==> config.mk <==
export PLATFORM = asap7
export DESIGN_NAME = mips_multicycle_controller
export DESIGN_NICKNAME = d
export VERILOG_FILES = /design/src/rtl/mips_multicycle_controller.sv
export SDC_FILE = /design/constraint.sdc
export NUM_CORES = 1
export LEC_CHECK = 0
export ABC_AREA = 0
export BUFFER_PORTS_ARGS = -buffer_cell BUFx4_ASAP7_75t_R
export CAP_MARGIN = 20
export CORE_ASPECT_RATIO = 1.2
export CORE_UTILIZATION = 45
export CORNER = BC
export DETAILED_ROUTE_END_ITERATION = 10
export MAX_ROUTING_LAYER = M5
export PLACE_DENSITY_LB_ADDON = 0.3
export SYNTH_ARGS = -nofsm -noshare
export SYNTH_HDL_FRONTEND = slang
export SYNTH_SLANG_ARGS = --single-unit
export TNS_END_PERCENT = 30
==> constraint.sdc <==
# times in ps, capacitances in fF
create_clock -name clk -period 230 [get_ports clk]
set_input_delay 46 -clock clk [delete_from_list [all_inputs] [get_ports clk]]
set_output_delay 46 -clock clk [all_outputs]
set_load 5 [all_outputs]
==> src/rtl/mips_multicycle_controller.sv <==
// Main control FSM for the multicycle MIPS datapath: sequences fetch/decode/execute
// per opcode, stalls on memory ready, and traps on illegal opcodes or memory timeouts.
module mips_multicycle_controller #(
  parameter int WAIT_LIMIT = 16
) (
  input  logic       clk,
  input  logic       reset_n,
  input  logic [5:0] op,
  input  logic       mem_ready,
  output logic       iord,
  output logic       memwrite,
  output logic       irwrite,
  output logic       pcwrite,
  output logic       branch,
  output logic [1:0] pcsrc,
  output logic       alusrca,
  output logic [1:0] alusrcb,
  output logic [1:0] aluop,
  output logic       regdst,
  output logic       memtoreg,
  output logic       regwrite,
  output logic       instr_done,
  output logic [3:0] state,
  output logic       trap,
  output logic [1:0] trap_cause
);

  localparam int WW = (WAIT_LIMIT > 1) ? $clog2(WAIT_LIMIT) : 1;
  localparam logic [WW-1:0] WAIT_LAST = WW'(WAIT_LIMIT - 1);

  localparam logic [3:0] S_FETCH    = 4'd0;
  localparam logic [3:0] S_DECODE   = 4'd1;
  localparam logic [3:0] S_MEMADR   = 4'd2;
  localparam logic [3:0] S_MEMRD    = 4'd3;
  localparam logic [3:0] S_MEMWB    = 4'd4;
  localparam logic [3:0] S_MEMWR    = 4'd5;
  localparam logic [3:0] S_EXECUTE  = 4'd6;
  localparam logic [3:0] S_ALUWB    = 4'd7;
  localparam logic [3:0] S_BRANCH   = 4'd8;
  localparam logic [3:0] S_ADDIEXEC = 4'd9;
  localparam logic [3:0] S_ADDIWB   = 4'd10;
  localparam logic [3:0] S_JUMP     = 4'd11;
  localparam logic [3:0] S_TRAP     = 4'd15;

  localparam logic [5:0] OP_RTYPE = 6'b000000;
  localparam logic [5:0] OP_LW    = 6'b100011;
  localparam logic [5:0] OP_SW    = 6'b101011;
  localparam logic [5:0] OP_BEQ   = 6'b000100;
  localparam logic [5:0] OP_ADDI  = 6'b001000;
  localparam logic [5:0] OP_J     = 6'b000010;

  localparam logic [1:0] CAUSE_NONE    = 2'b00;
  localparam logic [1:0] CAUSE_ILLEGAL = 2'b01;
  localparam logic [1:0] CAUSE_TIMEOUT = 2'b10;

  logic [3:0]    state_q, state_d;
  logic [WW-1:0] wait_q, wait_d;
  logic [1:0]    cause_q, cause_d;
  logic          mem_wait_state;

  always_ff @(posedge clk) begin
    if (!reset_n) begin
      state_q <= S_FETCH;
      wait_q  <= '0;
      cause_q <= CAUSE_NONE;
    end else begin
      state_q <= state_d;
      wait_q  <= wait_d;
      cause_q <= cause_d;
    end
  end

  assign mem_wait_state = (state_q == S_FETCH) || (state_q == S_MEMRD) || (state_q == S_MEMWR);

  always_comb begin
    state_d = state_q;
    wait_d  = '0;
    cause_d = cause_q;
    case (state_q)
      S_FETCH:  if (mem_ready) state_d = S_DECODE;
      S_DECODE: begin
        case (op)
          OP_LW, OP_SW: state_d = S_MEMADR;
          OP_RTYPE:     state_d = S_EXECUTE;
          OP_BEQ:       state_d = S_BRANCH;
          OP_ADDI:      state_d = S_ADDIEXEC;
          OP_J:         state_d = S_JUMP;
          default: begin
            state_d = S_TRAP;
            cause_d = CAUSE_ILLEGAL;
          end
        endcase
      end
      S_MEMADR:   state_d = (op == OP_SW) ? S_MEMWR : S_MEMRD;
      S_MEMRD:    if (mem_ready) state_d = S_MEMWB;
      S_MEMWR:    if (mem_ready) state_d = S_FETCH;
      S_EXECUTE:  state_d = S_ALUWB;
      S_ADDIEXEC: state_d = S_ADDIWB;
      S_MEMWB, S_ALUWB, S_ADDIWB, S_BRANCH, S_JUMP: state_d = S_FETCH;
      S_TRAP:     state_d = S_TRAP;
      default: begin
        state_d = S_TRAP;
        cause_d = CAUSE_ILLEGAL;
      end
    endcase
    // Counter only survives while parked in a memory wait; ready on the last cycle still wins.
    if (mem_wait_state && !mem_ready) begin
      if (wait_q == WAIT_LAST) begin
        state_d = S_TRAP;
        cause_d = CAUSE_TIMEOUT;
      end else begin
        wait_d = wait_q + WW'(1);
      end
    end
  end

  logic [3:0] dec_state;

  always_comb begin
    dec_state  = reset_n ? state_q : S_FETCH;
    iord       = 1'b0;
    memwrite   = 1'b0;
    irwrite    = 1'b0;
    pcwrite    = 1'b0;
    branch     = 1'b0;
    pcsrc      = 2'b00;
    alusrca    = 1'b0;
    alusrcb    = 2'b00;
    aluop      = 2'b00;
    regdst     = 1'b0;
    memtoreg   = 1'b0;
    regwrite   = 1'b0;
    instr_done = 1'b0;
    case (dec_state)
      S_FETCH: begin
        alusrcb = 2'b01;
        irwrite = mem_ready;
        pcwrite = mem_ready;
      end
      S_DECODE: alusrcb = 2'b11;
      S_MEMADR, S_ADDIEXEC: begin
        alusrca = 1'b1;
        alusrcb = 2'b10;
      end
      S_MEMRD: iord = 1'b1;
      S_MEMWR: begin
        iord       = 1'b1;
        memwrite   = 1'b1;
        instr_done = mem_ready;
      end
      S_MEMWB: begin
        memtoreg   = 1'b1;
        regwrite   = 1'b1;
        instr_done = 1'b1;
      end
      S_ALUWB: begin
        regdst     = 1'b1;
        regwrite   = 1'b1;
        instr_done = 1'b1;
      end
      S_ADDIWB: begin
        regwrite   = 1'b1;
        instr_done = 1'b1;
      end
      S_EXECUTE: begin
        alusrca = 1'b1;
        aluop   = 2'b10;
      end
      S_BRANCH: begin
        alusrca    = 1'b1;
        aluop      = 2'b01;
        pcsrc      = 2'b01;
        branch     = 1'b1;
        instr_done = 1'b1;
      end
      S_JUMP: begin
        pcsrc      = 2'b10;
        pcwrite    = 1'b1;
        instr_done = 1'b1;
      end
      default: ;
    endcase
    if (!reset_n) begin
      memwrite   = 1'b0;
      irwrite    = 1'b0;
      pcwrite    = 1'b0;
      branch     = 1'b0;
      regwrite   = 1'b0;
      instr_done = 1'b0;
    end
  end

  assign state      = state_q;
  assign trap       = (state_q == S_TRAP);
  assign trap_cause = cause_q;

endmodule

Yosys cells after proc, flatten, opt, wreduce, memory -nomap -nowiden

Index checks and enable logic that the tools add are counted.

Add/subtract/negate cells: 1
Equal/unequal tests: 29
Mux-type cells: 32
Bitwise gates (word level): 2
Reductions and logical operators: 17

Operators by type and width:

| kind                                                                  | count |
|---|---|
| 4-bit equality test, second input constant                            | 10 |
| 4-bit by 3-bit equality test with 1-bit output, second input constant | 8 |
| 4-bit case mux with 8 select lines                                    | 1 |
| 4-bit 2-to-1 mux                                                      | 6 |
| 4-bit case mux with 5 select lines                                    | 1 |
| 4-bit by 2-bit equality test with 1-bit output, second input constant | 4 |
| 1-bit 2-to-1 mux                                                      | 14 |
| 6-bit equality test, second input constant                            | 2 |
| 2-bit case mux with 2 select lines                                    | 3 |
| 12-bit OR reduction                                                   | 1 |
| 5-bit OR reduction                                                    | 2 |
| 4-bit by 1-bit equality test with 1-bit output, second input constant | 2 |
| 4-bit zero test                                                       | 2 |
| 6-bit by 2-bit equality test with 1-bit output, second input constant | 1 |
| 6-bit by 3-bit equality test with 1-bit output, second input constant | 1 |
| 6-bit by 4-bit equality test with 1-bit output, second input constant | 1 |
| 6-bit zero test                                                       | 1 |
| 2-bit 2-to-1 mux                                                      | 3 |
| 2-bit case mux with 3 select lines                                    | 1 |
| 2-bit OR reduction                                                    | 3 |
| 3-bit OR reduction                                                    | 2 |
| 6-bit OR reduction                                                    | 1 |
| 4-bit by 1-bit adder with 4-bit output, second input constant         | 1 |
| 1-bit case mux with 2 select lines                                    | 2 |
| 6 further kinds                                                       | 8 |

Bits in registers: 10
Bits of input ports: 9
Output and inout port bits: 23
Word-level logic and storage cells: 84

Longest topological paths before layout

Gate-level depths: netlist of the first run.

Depth after elaboration: 6
Depth in mapped cells: 7
Mapped depth without buffers: 5

Worst setup path before layout of the first run

Ideal clock, no wire load.

Path kind: reg2out
Start point: reg state_q[1] (netlist: state[1])
End point: out pcwrite
Data arrival time: 156.3 ps
Required time: 184.0 ps
Slack: 27.7 ps
Stages on the path, launching flop included: 6
Path buffers: 2
Cells stage by stage: DFFHQNx1 BUFx4f BUFx2 NOR2x1 AND4x1 OR2x2

Word-level cells in the longest chain between the ends: 4

RTL lines:

| item                                                          | RTL line | text |
|---|---|---|
| from (decl)                                                   | 56       | `logic [3:0] state_q, state_d;` |
| from (signal assigned)                                        | 67       | `state_q <= state_d;` |
| 4-bit 2-to-1 mux (*)                                          | 120      | `dec_state = reset_n ? state_q : S_FETCH;` |
| 4-bit equality test / 4-bit zero test (equally long branches) | 134      | `case (dec_state)` |
| 1-bit case mux with 2 select lines (*)                        | 134      |  |
| 1-bit 2-to-1 mux (*)                                          | 183      | `if (!reset_n) begin` |
| to (decl)                                                     | 13       | `output logic pcwrite,` |

Mark *: on every way between the ends. The rest lies on a longest branch, timed or not.

Worst setup path after layout of the first run

Start point: reg state_q[1] (netlist: state[1])
End point: out instr_done

Word-level cells in the longest chain between the ends: 5

RTL lines:

| item                                                                                         | RTL line | text |
|---|---|---|
| 4-bit 2-to-1 mux (*)                                                                         | 120      |  |
| 4-bit equality test / 4-bit by 3-bit equality test with 1-bit output (equally long branches) | 134      |  |
| 5-bit OR reduction (no source line)                                                          | --       |  |
| 1-bit case mux with 2 select lines (*)                                                       | 134      |  |
| 1-bit 2-to-1 mux (*)                                                                         | 183      |  |
| to (decl)                                                                                    | 22       | `output logic instr_done,` |

Marks and branches as above.

==> qor.yml, run 1 <==
die_area_um2: 54.9
wl_m2_um: 99
cp_max_fo: 5
rsz0062_at_grt: "yes"
finalCritPeriodShare_pct: 98.5
stdcell_count: 197
cp-startpoint: "state[1]$_SDFF_PN0_"
status: "complete, no violations"
rr_startpoint: "state[2]$_SDFF_PN0_"
yosysWarnings: 1
power_density_nw_per_um2: 31100
cts_buffer_depth: 2
endpoint: "instr_done"
pwr-share-seq_pct: 22.5
core-area_um2: 27.6
sw_frac_of_total_pct: 42.0
tritoncts: "done"
dr.pass1.iters: 3
path_buf_inv: 3
yosysUniqueCellTypes: 31
synth_nets: 126
setup-tns-final_ps: 0
area_delta_synth_final_pct: 39.1
hp-class: "in2reg"
groute.usage.overall_pct: 8.97
switching_power_mw: 0.239
timing.reg2reg.setup_slack_ps: 49
relSlewSlack_pct: 86.5
p_int_mw: 0.330
cp-start-kind: "flop"
grt-ovfl-total: 0
layout_commonest_cell: "BUFx4"
via_count: 1255
cts_buffers: 3
worst-path-stages: 6
remaining_drc_errors: 0
drv_cap: 0
std_cell_rows: 21
grt_pass1_vias: 1177
io_buffers: 31
route.m3.wl_um: 159
hold_viol: 0
final_area_um2: 18.3
setup_violations: 0
clkSinkCount: 10
io_pins: 32
timing.rr.end: "state[2]$_SDFF_PN0_"
ys_seq_elements: 10
die_width_um: 6.93
max_stage_delay_ps: 46
cts_htree_levels: 1
irDropWorstVdd_v: 0.0130
wl_per_cell_um: 1.53
async_flop_share_pct: 0
grt_max_degree: 17
place_ws_ps: 19.1
synth_area_per_cell_um2: 0.112
path_cells: "INVx2 > AND2x2 > OA21x2 > OR4x1 > INVx1 > BUFx4"
drive_gt1_share_pct: 57.4
max_freq_ghz: 4.41
dp_cells: 188
pwr-share-comb_pct: 70.8
grt_use_m2_pct: 14.6
synth_top_area_share_pct: 22.2
synth_ff_type: "DFFHQNx1"
cp_top_family: "flip-flops"
cts-root-buf: "BUFx2"
worstPathRequired_ps: 184
syn-instance-count: 117
synth_top_area_cell: "DFFHQNx1"
p_leak_nw: 13.2
dp.final_hpwl_um: 238
synth_area_um2: 13.1
clk_latency_ps: 28
grt_first_pass_wirelength_um: 499
layout_min_cycle_time_ps: 227
cp.arrival_ps: 181
postRouteAntennaNets: 0
wl_m4_um: 21
nNetsFinal: 166
setup_ws_ps: 3.35
timing.critical_path.slowest_stage_cell: "DFFHQNx1"
cp-end-kind: "primary output"
grt_util_m3_pct: 15.1
utilization_pct: 66.3
skew_ps: 1.36
path_clk_slew_ps: 13
grt.busiest_layer: "M3"
clockPowerShare_pct: 6.6
ys_seq_area_share_pct: 22.2
synth_area_leaders: "DFFHQNx1 (22%), AND3x1 (8.0%), AND2x2 (7.3%), OA21x2 (7.0%), NOR2x1 (5.3%)"
placed_area_um2: 17.4
wirelength_um: 301
final_cell_mix: "BUFx4 (31), AND3x1 (12), BUFx3 (12)"
final_max_slew_viol_count: 0
gp_congestion: 0.552
worstSetupPathType: "reg2out"
r2r_cells: 5
use_m4_pct: 0.522
drt_iter0_markers: 50
die_y_um: 7.92
viasPerCell: 6.37
worst_pin_slew_ps: 43.2
start_util_pct: 47.7
n_antenna_cell: 0
-- worst min path at each step --
stage / from / to / slack, ps / depth (start not counted)
floorplan: wait_q[3]$_SDFF_PP0_ / wait_q[3]$_SDFF_PP0_ / 44 / 2
global placement: wait_q[3]$_SDFF_PP0_ / wait_q[3]$_SDFF_PP0_ / 45 / 2
detailed placement: wait_q[3]$_SDFF_PP0_ / wait_q[3]$_SDFF_PP0_ / 46 / 2
CTS: reset_n / trap_cause[1]$_SDFF_PN0_ / 45 / 2
global route: reset_n / trap_cause[1]$_SDFF_PN0_ / 46 / 2
finish: reset_n / trap_cause[1]$_SDFF_PN0_ / 46 / 2
-- cell type report --
type | instances | area [um2]
timing repair buffer | 44 | 4.36
sequential | 10 | 2.95
fill | 155 | 9.29
tap | 42 | 1.22
clock buffer | 3 | 0.219
inverter | 13 | 0.627
multi-input combinational | 85 | 8.89
-- metrics by stage --
| step | hold slack, ps | total power, mW |
|---|---|---|
| after floorplan | 43.7 | 0.408 |
| after global placement | 44.9 | 0.501 |
| after detailed placement | 45.6 | 0.503 |
| after CTS | 44.6 | 0.541 |
| after global routing | 45.8 | 0.585 |
| final | 46.1 | 0.569 |
-- synth_stat cells, types with 2 or more instances --
| cell | n |
|---|---|
| OA21x2 | 9 |
| AO21x1 | 6 |
| AND5x1 | 2 |
| BUFx2 | 7 |
| AND4x1 | 4 |
| AO32x1 | 2 |
| INVx2 | 3 |
| OA211x2 | 6 |
| OR4x1 | 4 |
| AND3x1 | 12 |
| XOR2x2 | 2 |
| NAND2x1 | 2 |
| OR2x2 | 2 |
| INVx1 | 10 |
| OR3x1 | 4 |
| NOR2x1 | 8 |
| AND2x2 | 11 |
| DFFHQNx1 | 10 |
-- worst register-to-register path: stages (launching register included) --
cell	delay, ps
DFFHQNx2	58
AND2x4	27
AND3x2	17
OA211x2	28
OR4x1	29
OA21x2	19
-- cells by family (layout without fill, tap and decap cells) --
group	Yosys count	in the layout	synth area share, %
AOI/OAI and AO/OA	31	31	28.1
buffers and inverters	22	60	10.5
DFF	10	10	22.2
xor gates and xnor gates	2	2	2.44
and+or+nand+nor	52	52	36.7
-- per-layer routing --
layer / share of wire (%) / vias up
M6: 0 / 0
M2: 33 / 634
M4: 7.0 / 30
M3: 53 / 93
M1: - / 498
M5: 6.6 / 0
M7: 0 / -
-- sequential cells by signal, summed over array words and instances, names as in the netlist --
register and count:
state 4, wait_q 4, trap_cause 2
-- power groups by stage --
stage,clock network [mW],logic (mW),registers (mW)
2_1_floorplan,0,0.298,0.110
3_3_place_gp,0,0.371,0.130
3_5_place_dp,0,0.372,0.130
4_1_cts,0.0380,0.373,0.130
5_1_grt,0.0398,0.416,0.129
6_report,0.0378,0.403,0.128
-- repair_timing --
action,in CTS,in global routing
setup endpoints to repair,6,3
setup buffers,0,6
resized for setup,3,1
hold buffers,0,0
pin swaps,0,0
(Power assumes the default switching activity.)
==> inputs of run 2 (changes only) <==
Settings changed: CORE_UTILIZATION 45 to 40.
==> run 2 against run 1 <==
Count of clock-buffer cells in the layout unchanged. Setup slack improved by 0.45 ps. Total power decreased by 1.5%. Critical path depth decreased by 1. Fmax increased by 0.20%. Hold slack got worse by 0.92 ps. Critical endpoint is now regwrite. Largest cell class unchanged.
==> qor.yml, run 2 (same netlist as run 1, synthesis figures left out) <==
cts-root-buf: "BUFx2"
skew_ps: 1.70  # +0.338 ps
worstSetupPathType: "reg2out"
io_pins: 32  # unchanged
switching_power_mw: 0.236  # -1.2%
dp.final_hpwl_um: 245  # +2.9%
via_count: 1243  # -0.96%
sw_frac_of_total_pct: 42.2  # +0.15 points
die_area_um2: 59.9  # +9.0%
start_util_pct: 42.7  # -5.0 points
holdPathEnd: "state[3]$_SDFF_PN0_"
final_max_slew_viol_count: 0  # unchanged
grt_first_pass_wirelength_um: 487  # -2.4%
viasPerCell: 6.28  # -1.5%
worst-path-stages: 5  # -1
rsz0062_at_grt: "yes"
grt_util_m3_pct: 14.9  # -0.16 points
setup_ws_ps: 3.80  # +0.451 ps
drv_cap: 0  # unchanged
grt_use_m2_pct: 12.2  # -2.4 points
critPathMostFrequentCell: "AO21x1"
gp_congestion: 0.548  # -0.69%
cp_max_fo: 11  # +6
grt-ovfl-total: 0  # unchanged
dr.pass1.iters: 2  # -1
n_antenna_cell: 0  # unchanged
max_stage_delay_ps: 60  # +13 ps
clk_latency_ps: 28  # about the same
r2r_cells: 6  # +1
wirelength_um: 303  # +0.66%
postRouteAntennaNets: 0  # unchanged
grt.busiest_layer: "M3"
layout_min_cycle_time_ps: 226  # -0.451 ps
cp-end-kind: "primary output"
whs_path_depth: 2  # unchanged
p_int_mw: 0.324  # -1.8%
finalCritPeriodShare_pct: 98.3  # -0.20 points
grt_pass1_vias: 1155  # -1.9%
path_clk_slew_ps: 13  # about the same
p_total_mw: 0.560  # -1.5%
io_buffers: 31  # unchanged
clockPowerShare_pct: 6.8  # +0.2 points
grt_max_degree: 17  # unchanged
p_leak_nw: 13.0  # -1.9%
pwr-share-seq_pct: 22.6  # about the same
drt_iter0_markers: 30  # -40%
drive_gt1_share_pct: 57.1  # -0.28 points
cp.arrival_ps: 180  # about the same
cp-start-kind: "flop"
worstPathRequired_ps: 184  # about the same
tritoncts: "done"
timing.rr.end: "state[2]$_SDFF_PN0_"
clkSinkCount: 10  # unchanged
pwr-share-comb_pct: 70.6  # -0.2 points
timing.reg2reg.setup_slack_ps: 41  # -9 ps
remaining_drc_errors: 0  # unchanged
timing.critical_path.slowest_stage_cell: "DFFHQNx2"
cts_htree_levels: 1  # unchanged
nNetsFinal: 165  # -0.60%
cp_top_family: "flip-flops"
hold_start: "reset_n"
cts_buffer_depth: 2  # unchanged
layout_commonest_cell: "BUFx4"
wl_per_cell_um: 1.53  # +0.16%
path_buf_inv: 2  # -1
cp-startpoint: "state[2]$_SDFF_PN0_"
final_cell_mix: "BUFx4 (31), AND3x1 (12), BUFx3 (12)"
fill_cells: 162  # +4.5%
hp-class: "in2reg"
std_cell_rows: 22  # +4.8%
use_m4_pct: 1.15  # +0.63 points
path_cells: "BUFx3 > AND4x1 > AO21x1 > AO21x1 > BUFx4"
place_ws_ps: 25.8  # +6.66 ps
die_y_um: 8.28  # +4.5%
irDropWorstVdd_v: 0.0114  # -12%
relSlewSlack_pct: 85.9  # -0.65 points
groute.usage.overall_pct: 8.23  # -0.74 points
area_delta_synth_final_pct: 38.4
status: "complete, no violations"
cts_buffers: 3  # unchanged
worst_pin_slew_ps: 45.3  # +2.08 ps
die_width_um: 7.23  # +4.3%
power_density_nw_per_um2: 30800  # -1.0%
rr_startpoint: "state[1]$_SDFF_PN0_"
setup_violations: 0  # unchanged
hold_viol: 0  # unchanged
max_freq_ghz: 4.42  # +0.20%
core-area_um2: 30.8  # +12%
[run 2: cell types whose count changed in the layout (fill, tap and decap cells not counted), sizes merged]
cell / delta
BUF: -1
[run 2: worst max-delay path by stage]
| stage | endpoint | slack [ps] |
|---|---|---|
| 6_report | regwrite | 4 |
| 5_1_grt | regwrite | -1 |
| 4_1_cts | pcwrite | 3 |
| 3_5_place_dp | pcwrite | 26 |
| 3_3_place_gp | pcwrite | 27 |
| 2_1_floorplan | pcwrite | 28 |
[run 2: area by class of cell]
| cell class | instances | area [um2] | area share, % |
|---|---|---|---|
| flip-flops and latches | 10 | 2.96 | 16.3 |
| well taps | 44 | 1.28 | 7.06 |
| repair buffers | 43 | 4.21 | 23.2 |
| inverters | 13 | 0.612 | 3.37 |
| clock buffers | 3 | 0.219 | 1.20 |
| multi-input cells | 85 | 8.89 | 48.9 |
[run 2: through the flow]
| step | TNS, ps | std cells | util, % | area, um2 | hold WS [ps] |
|---|---|---|---|---|---|
| global route | -2.45 | 198 | 59.0 | 18.2 | 43.6 |
| detailed placement | 0 | 191 | 56.9 | 17.5 | 45.5 |
| CTS | 0 | 194 | 57.7 | 17.8 | 43.9 |
| finish | 0 | 198 | 59.0 | 18.2 | 45.1 |
| floorplan | 0 | 117 | - | 13.1 | 43.7 |
| global placement | 0 | 191 | 56.9 | 17.5 | 44.7 |
[run 2: power by group through the flow]
| stage | registers (mW) | logic (mW) | clock network (mW) |
|---|---|---|---|
| after detailed placement | 0.128 | 0.377 | 0 |
| after global routing | 0.128 | 0.407 | 0.0410 |
| after global placement | 0.128 | 0.376 | 0 |
| after CTS | 0.128 | 0.377 | 0.0385 |
| final | 0.127 | 0.395 | 0.0382 |
| after floorplan | 0.110 | 0.298 | 0 |
[run 2: metal layers]
metal  vias to the layer above  routed length, um
M1                         496                  -
M2                         653                108
M3                          72                164
M4                          22                 15
M5                           0                 14
M6                           0                  0
M7                           -                  0
[run 2: what timing repair did]
| action | 4_1_cts | 5_1_grt |
|---|---|---|
| hold buffers | 0 | 0 |
| setup buffers | 0 | 4 |
| pin swaps | 0 | 1 |
| setup endpoints to repair | 3 | 3 |
| resized for setup | 3 | 1 |
==> inputs of run 3 (changes only) <==
Settings changed: ABC_AREA 0 to 1.
==> run 3 against run 2 <==
Wire length fell by 4.3%. Clock skew fell by 0.31 ps. First-iteration DRC count fell by 20%. Hold slack got worse by 8.3 ps. Setup slack got worse by 3.3 ps. Combinational power rose by 14%. Non-clock buffer count rose by 6. Sequential cell count did not move. Cell count rose by 18%.
==> qor.yml, run 3 <==
ys_seq_area_share_pct: 20.2  # -2.0 points
cts_buffers: 3  # unchanged
hold_viol: 0  # unchanged
wl_m4_um: 18  # +20%
die_y_um: 8.58  # +3.7%
dr.pass1.iters: 2  # unchanged
max_freq_ghz: 4.36  # -1.5%
path_cells: "INVx4 > NAND2x2 > NOR2x2 > AOI22x1 > INVx1 > OR3x1 > BUFx6f"
cp-end-kind: "primary output"
n_antenna_cell: 0  # unchanged
die_width_um: 7.48  # +3.5%
seqCellArea_um2: 2.96  # unchanged
wirelength_um: 290  # -4.3%
syn-instance-count: 136  # +16%
drive_gt1_share_pct: 48.4  # -8.8 points
viasPerCell: 5.15  # -18%
io_pins: 32  # unchanged
wl_per_cell_um: 1.24  # -19%
drv_cap: 0  # unchanged
synth_area_um2: 14.4  # +9.9%
synth_area_per_cell_um2: 0.106  # -5.5%
status: "complete, no violations"
setup-tns-final_ps: 0  # unchanged
yosysWarnings: 1  # unchanged
timing.critical_path.slowest_stage_cell: "DFFHQNx2"
cts_buffer_depth: 2  # unchanged
cp_max_fo: 5  # -6
pwr-share-comb_pct: 71.8  # +1.2 points
setup_violations: 0  # unchanged
synth_ff_type: "DFFHQNx1"
tritoncts: "done"
route.m3.wl_um: 159  # -3.0%
path_clk_slew_ps: 15  # about the same
gp_congestion: 0.525  # -4.1%
pwr-share-seq_pct: 20.0  # -2.6 points
switching_power_mw: 0.299  # +26%
use_m4_pct: 1.71  # +0.56 points
fill_cells: 189  # +17%
yosysUniqueCellTypes: 27  # -13%
grt.busiest_layer: "M3"
layout_min_cycle_time_ps: 230  # +3.35 ps
cts_htree_levels: 1  # unchanged
grt_use_m2_pct: 11.5  # -0.67 points
multi_input_area_um2: 10.5  # +18%
nNetsFinal: 196  # +19%
sw_frac_of_total_pct: 47.5  # +5.3 points
std_cell_rows: 24  # +9.1%
relSlewSlack_pct: 87.0  # +1.1 points
synth_common_cells: "NOR2x1 (28), INVx1 (20), NAND2x1 (20)"
die_area_um2: 64.2  # +7.3%
p_int_mw: 0.330  # +2.0%
io_buffers: 31  # unchanged
synth_top_area_share_pct: 20.2  # -2.0 points
clk_latency_ps: 29  # about the same
whs_ps: 36.8  # -8.32 ps
p_leak_nw: 15.3  # +17%
cp-start-kind: "flop"
path_buf_inv: 3  # +1
max_stage_delay_ps: 57  # -3 ps
worst_pin_slew_ps: 41.6  # -3.68 ps
grt_max_degree: 8  # -9
grt_util_m3_pct: 12.8  # -2.1 points
grt-ovfl-total: 0  # unchanged
rsz0062_at_grt: "yes"
remaining_drc_errors: 0  # unchanged
skew_ps: 1.38  # -0.313 ps
irDropWorstVdd_v: 0.0125  # +9.6%
clkSinkCount: 10  # unchanged
core-area_um2: 35.3  # +15%
grt_first_pass_wirelength_um: 498  # +2.3%
via_count: 1206  # -3.0%
cp_top_family: "flip-flops"
worstSetupPathType: "reg2out"
async_flop_share_pct: 0  # unchanged
hp-class: "reg2reg"
cp.arrival_ps: 184  # +3 ps
groute.usage.overall_pct: 7.46  # -0.76 points
cts-root-buf: "BUFx2"
power_density_nw_per_um2: 29100  # -5.5%
clockPowerShare_pct: 8.2  # +1.4 points
grt_pass1_vias: 1210  # +4.8%
area_delta_synth_final_pct: 49.7
worstPathRequired_ps: 184  # about the same
drt_iter0_markers: 24  # -20%
finalCritPeriodShare_pct: 99.8  # +1.5 points
synth.most_common_cell: "NOR2x1"
final_max_slew_viol_count: 0  # unchanged
start_util_pct: 40.8  # -1.8 points
dp.final_hpwl_um: 243  # -0.82%
wl_m2_um: 104  # -3.7%
postRouteAntennaNets: 0  # unchanged
synth_nets: 145  # +15%
synth_area_leaders: "DFFHQNx1 (20%), NOR2x1 (17%), NAND2x1 (12%), AOI21x1 (6.5%), INVx1 (6.1%)"
synth_top_area_cell: "DFFHQNx1"
final_cell_mix: "NOR2x1 (25), BUFx4 (25), INVx1 (17)"
ys_seq_elements: 10  # unchanged
-- run 3: final cells by class --
| class | instances | area share [%] |
|---|---|---|
| Multi-Input combinational cell | 98 | 48.7 |
| Timing Repair Buffer | 49 | 23.7 |
| Sequential cell | 10 | 13.7 |
| Tap cell | 48 | 6.48 |
| Inverter | 25 | 5.94 |
| Clock buffer | 4 | 1.55 |
-- run 3: path summary, 6_finish.rpt --
kind | cells after the start | slack [ps] | start | endpoint
max reg2reg | 9 | 47 | state[1]$_SDFF_PN0_ | trap_cause[0]$_SDFF_PN0_
min reg2reg | 1 | 37 | trap_cause[0]$_SDFF_PN0_ | trap_cause[0]$_SDFF_PN0_
max | 7 | 0.5 | state[1]$_SDFF_PN0_ | alusrca
min | 1 | 37 | trap_cause[0]$_SDFF_PN0_ | trap_cause[0]$_SDFF_PN0_
-- run 3: through the flow --
| stage | utilization (%) | power (mW) | cell area, um2 | worst slack [ps] | cells |
|---|---|---|---|---|---|
| CTS | 59.0 | 0.589 | 20.9 | -0.758 | 230 |
| detailed placement | 54.2 | 0.485 | 19.1 | 15.3 | 217 |
| finish | 61.1 | 0.629 | 21.6 | 0.453 | 234 |
| global route | 61.1 | 0.649 | 21.6 | -5.41 | 234 |
| floorplan | - | 0.387 | 14.4 | 13.2 | 136 |
| global placement | 54.2 | 0.484 | 19.1 | 17.7 | 217 |
-- run 3: kinds of logic (layout without fill, tap and decap cells) --
logic type | after synthesis | after routing | share of synthesized area (%)
buffers and inverters | 28 | 78 | 10.6
DFF | 10 | 10 | 20.2
AOI/OAI and AO/OA | 28 | 28 | 22.3
xor gates and xnor gates | 1 | 1 | 1.11
and+or+nand+nor | 69 | 69 | 45.8
-- run 3: timing repair --
action	CTS	global route
setup endpoints to repair	7	6
hold buffers	0	0
pin swaps	6	7
gates resized for setup	12	14
setup buffers	9	4
-- run 3: layer usage --
| layer | vias up | part of all wire [%] |
|---|---|---|
| M4 | 13 | 6.2 |
| M1 | 522 | - |
| M2 | 625 | 36 |
| M6 | 0 | 0 |
| M7 | - | 0 |
| M3 | 46 | 55 |
| M5 | 0 | 2.4 |
-- run 3: power groups by stage --
stage          clock (mW)  combinational (mW)  sequential (mW)
5_1_grt            0.0547               0.467            0.127
6_report           0.0515               0.452            0.126
4_1_cts            0.0521               0.411            0.126
2_1_floorplan           0               0.266            0.120
3_5_place_dp            0               0.363            0.122
3_3_place_gp            0               0.362            0.122
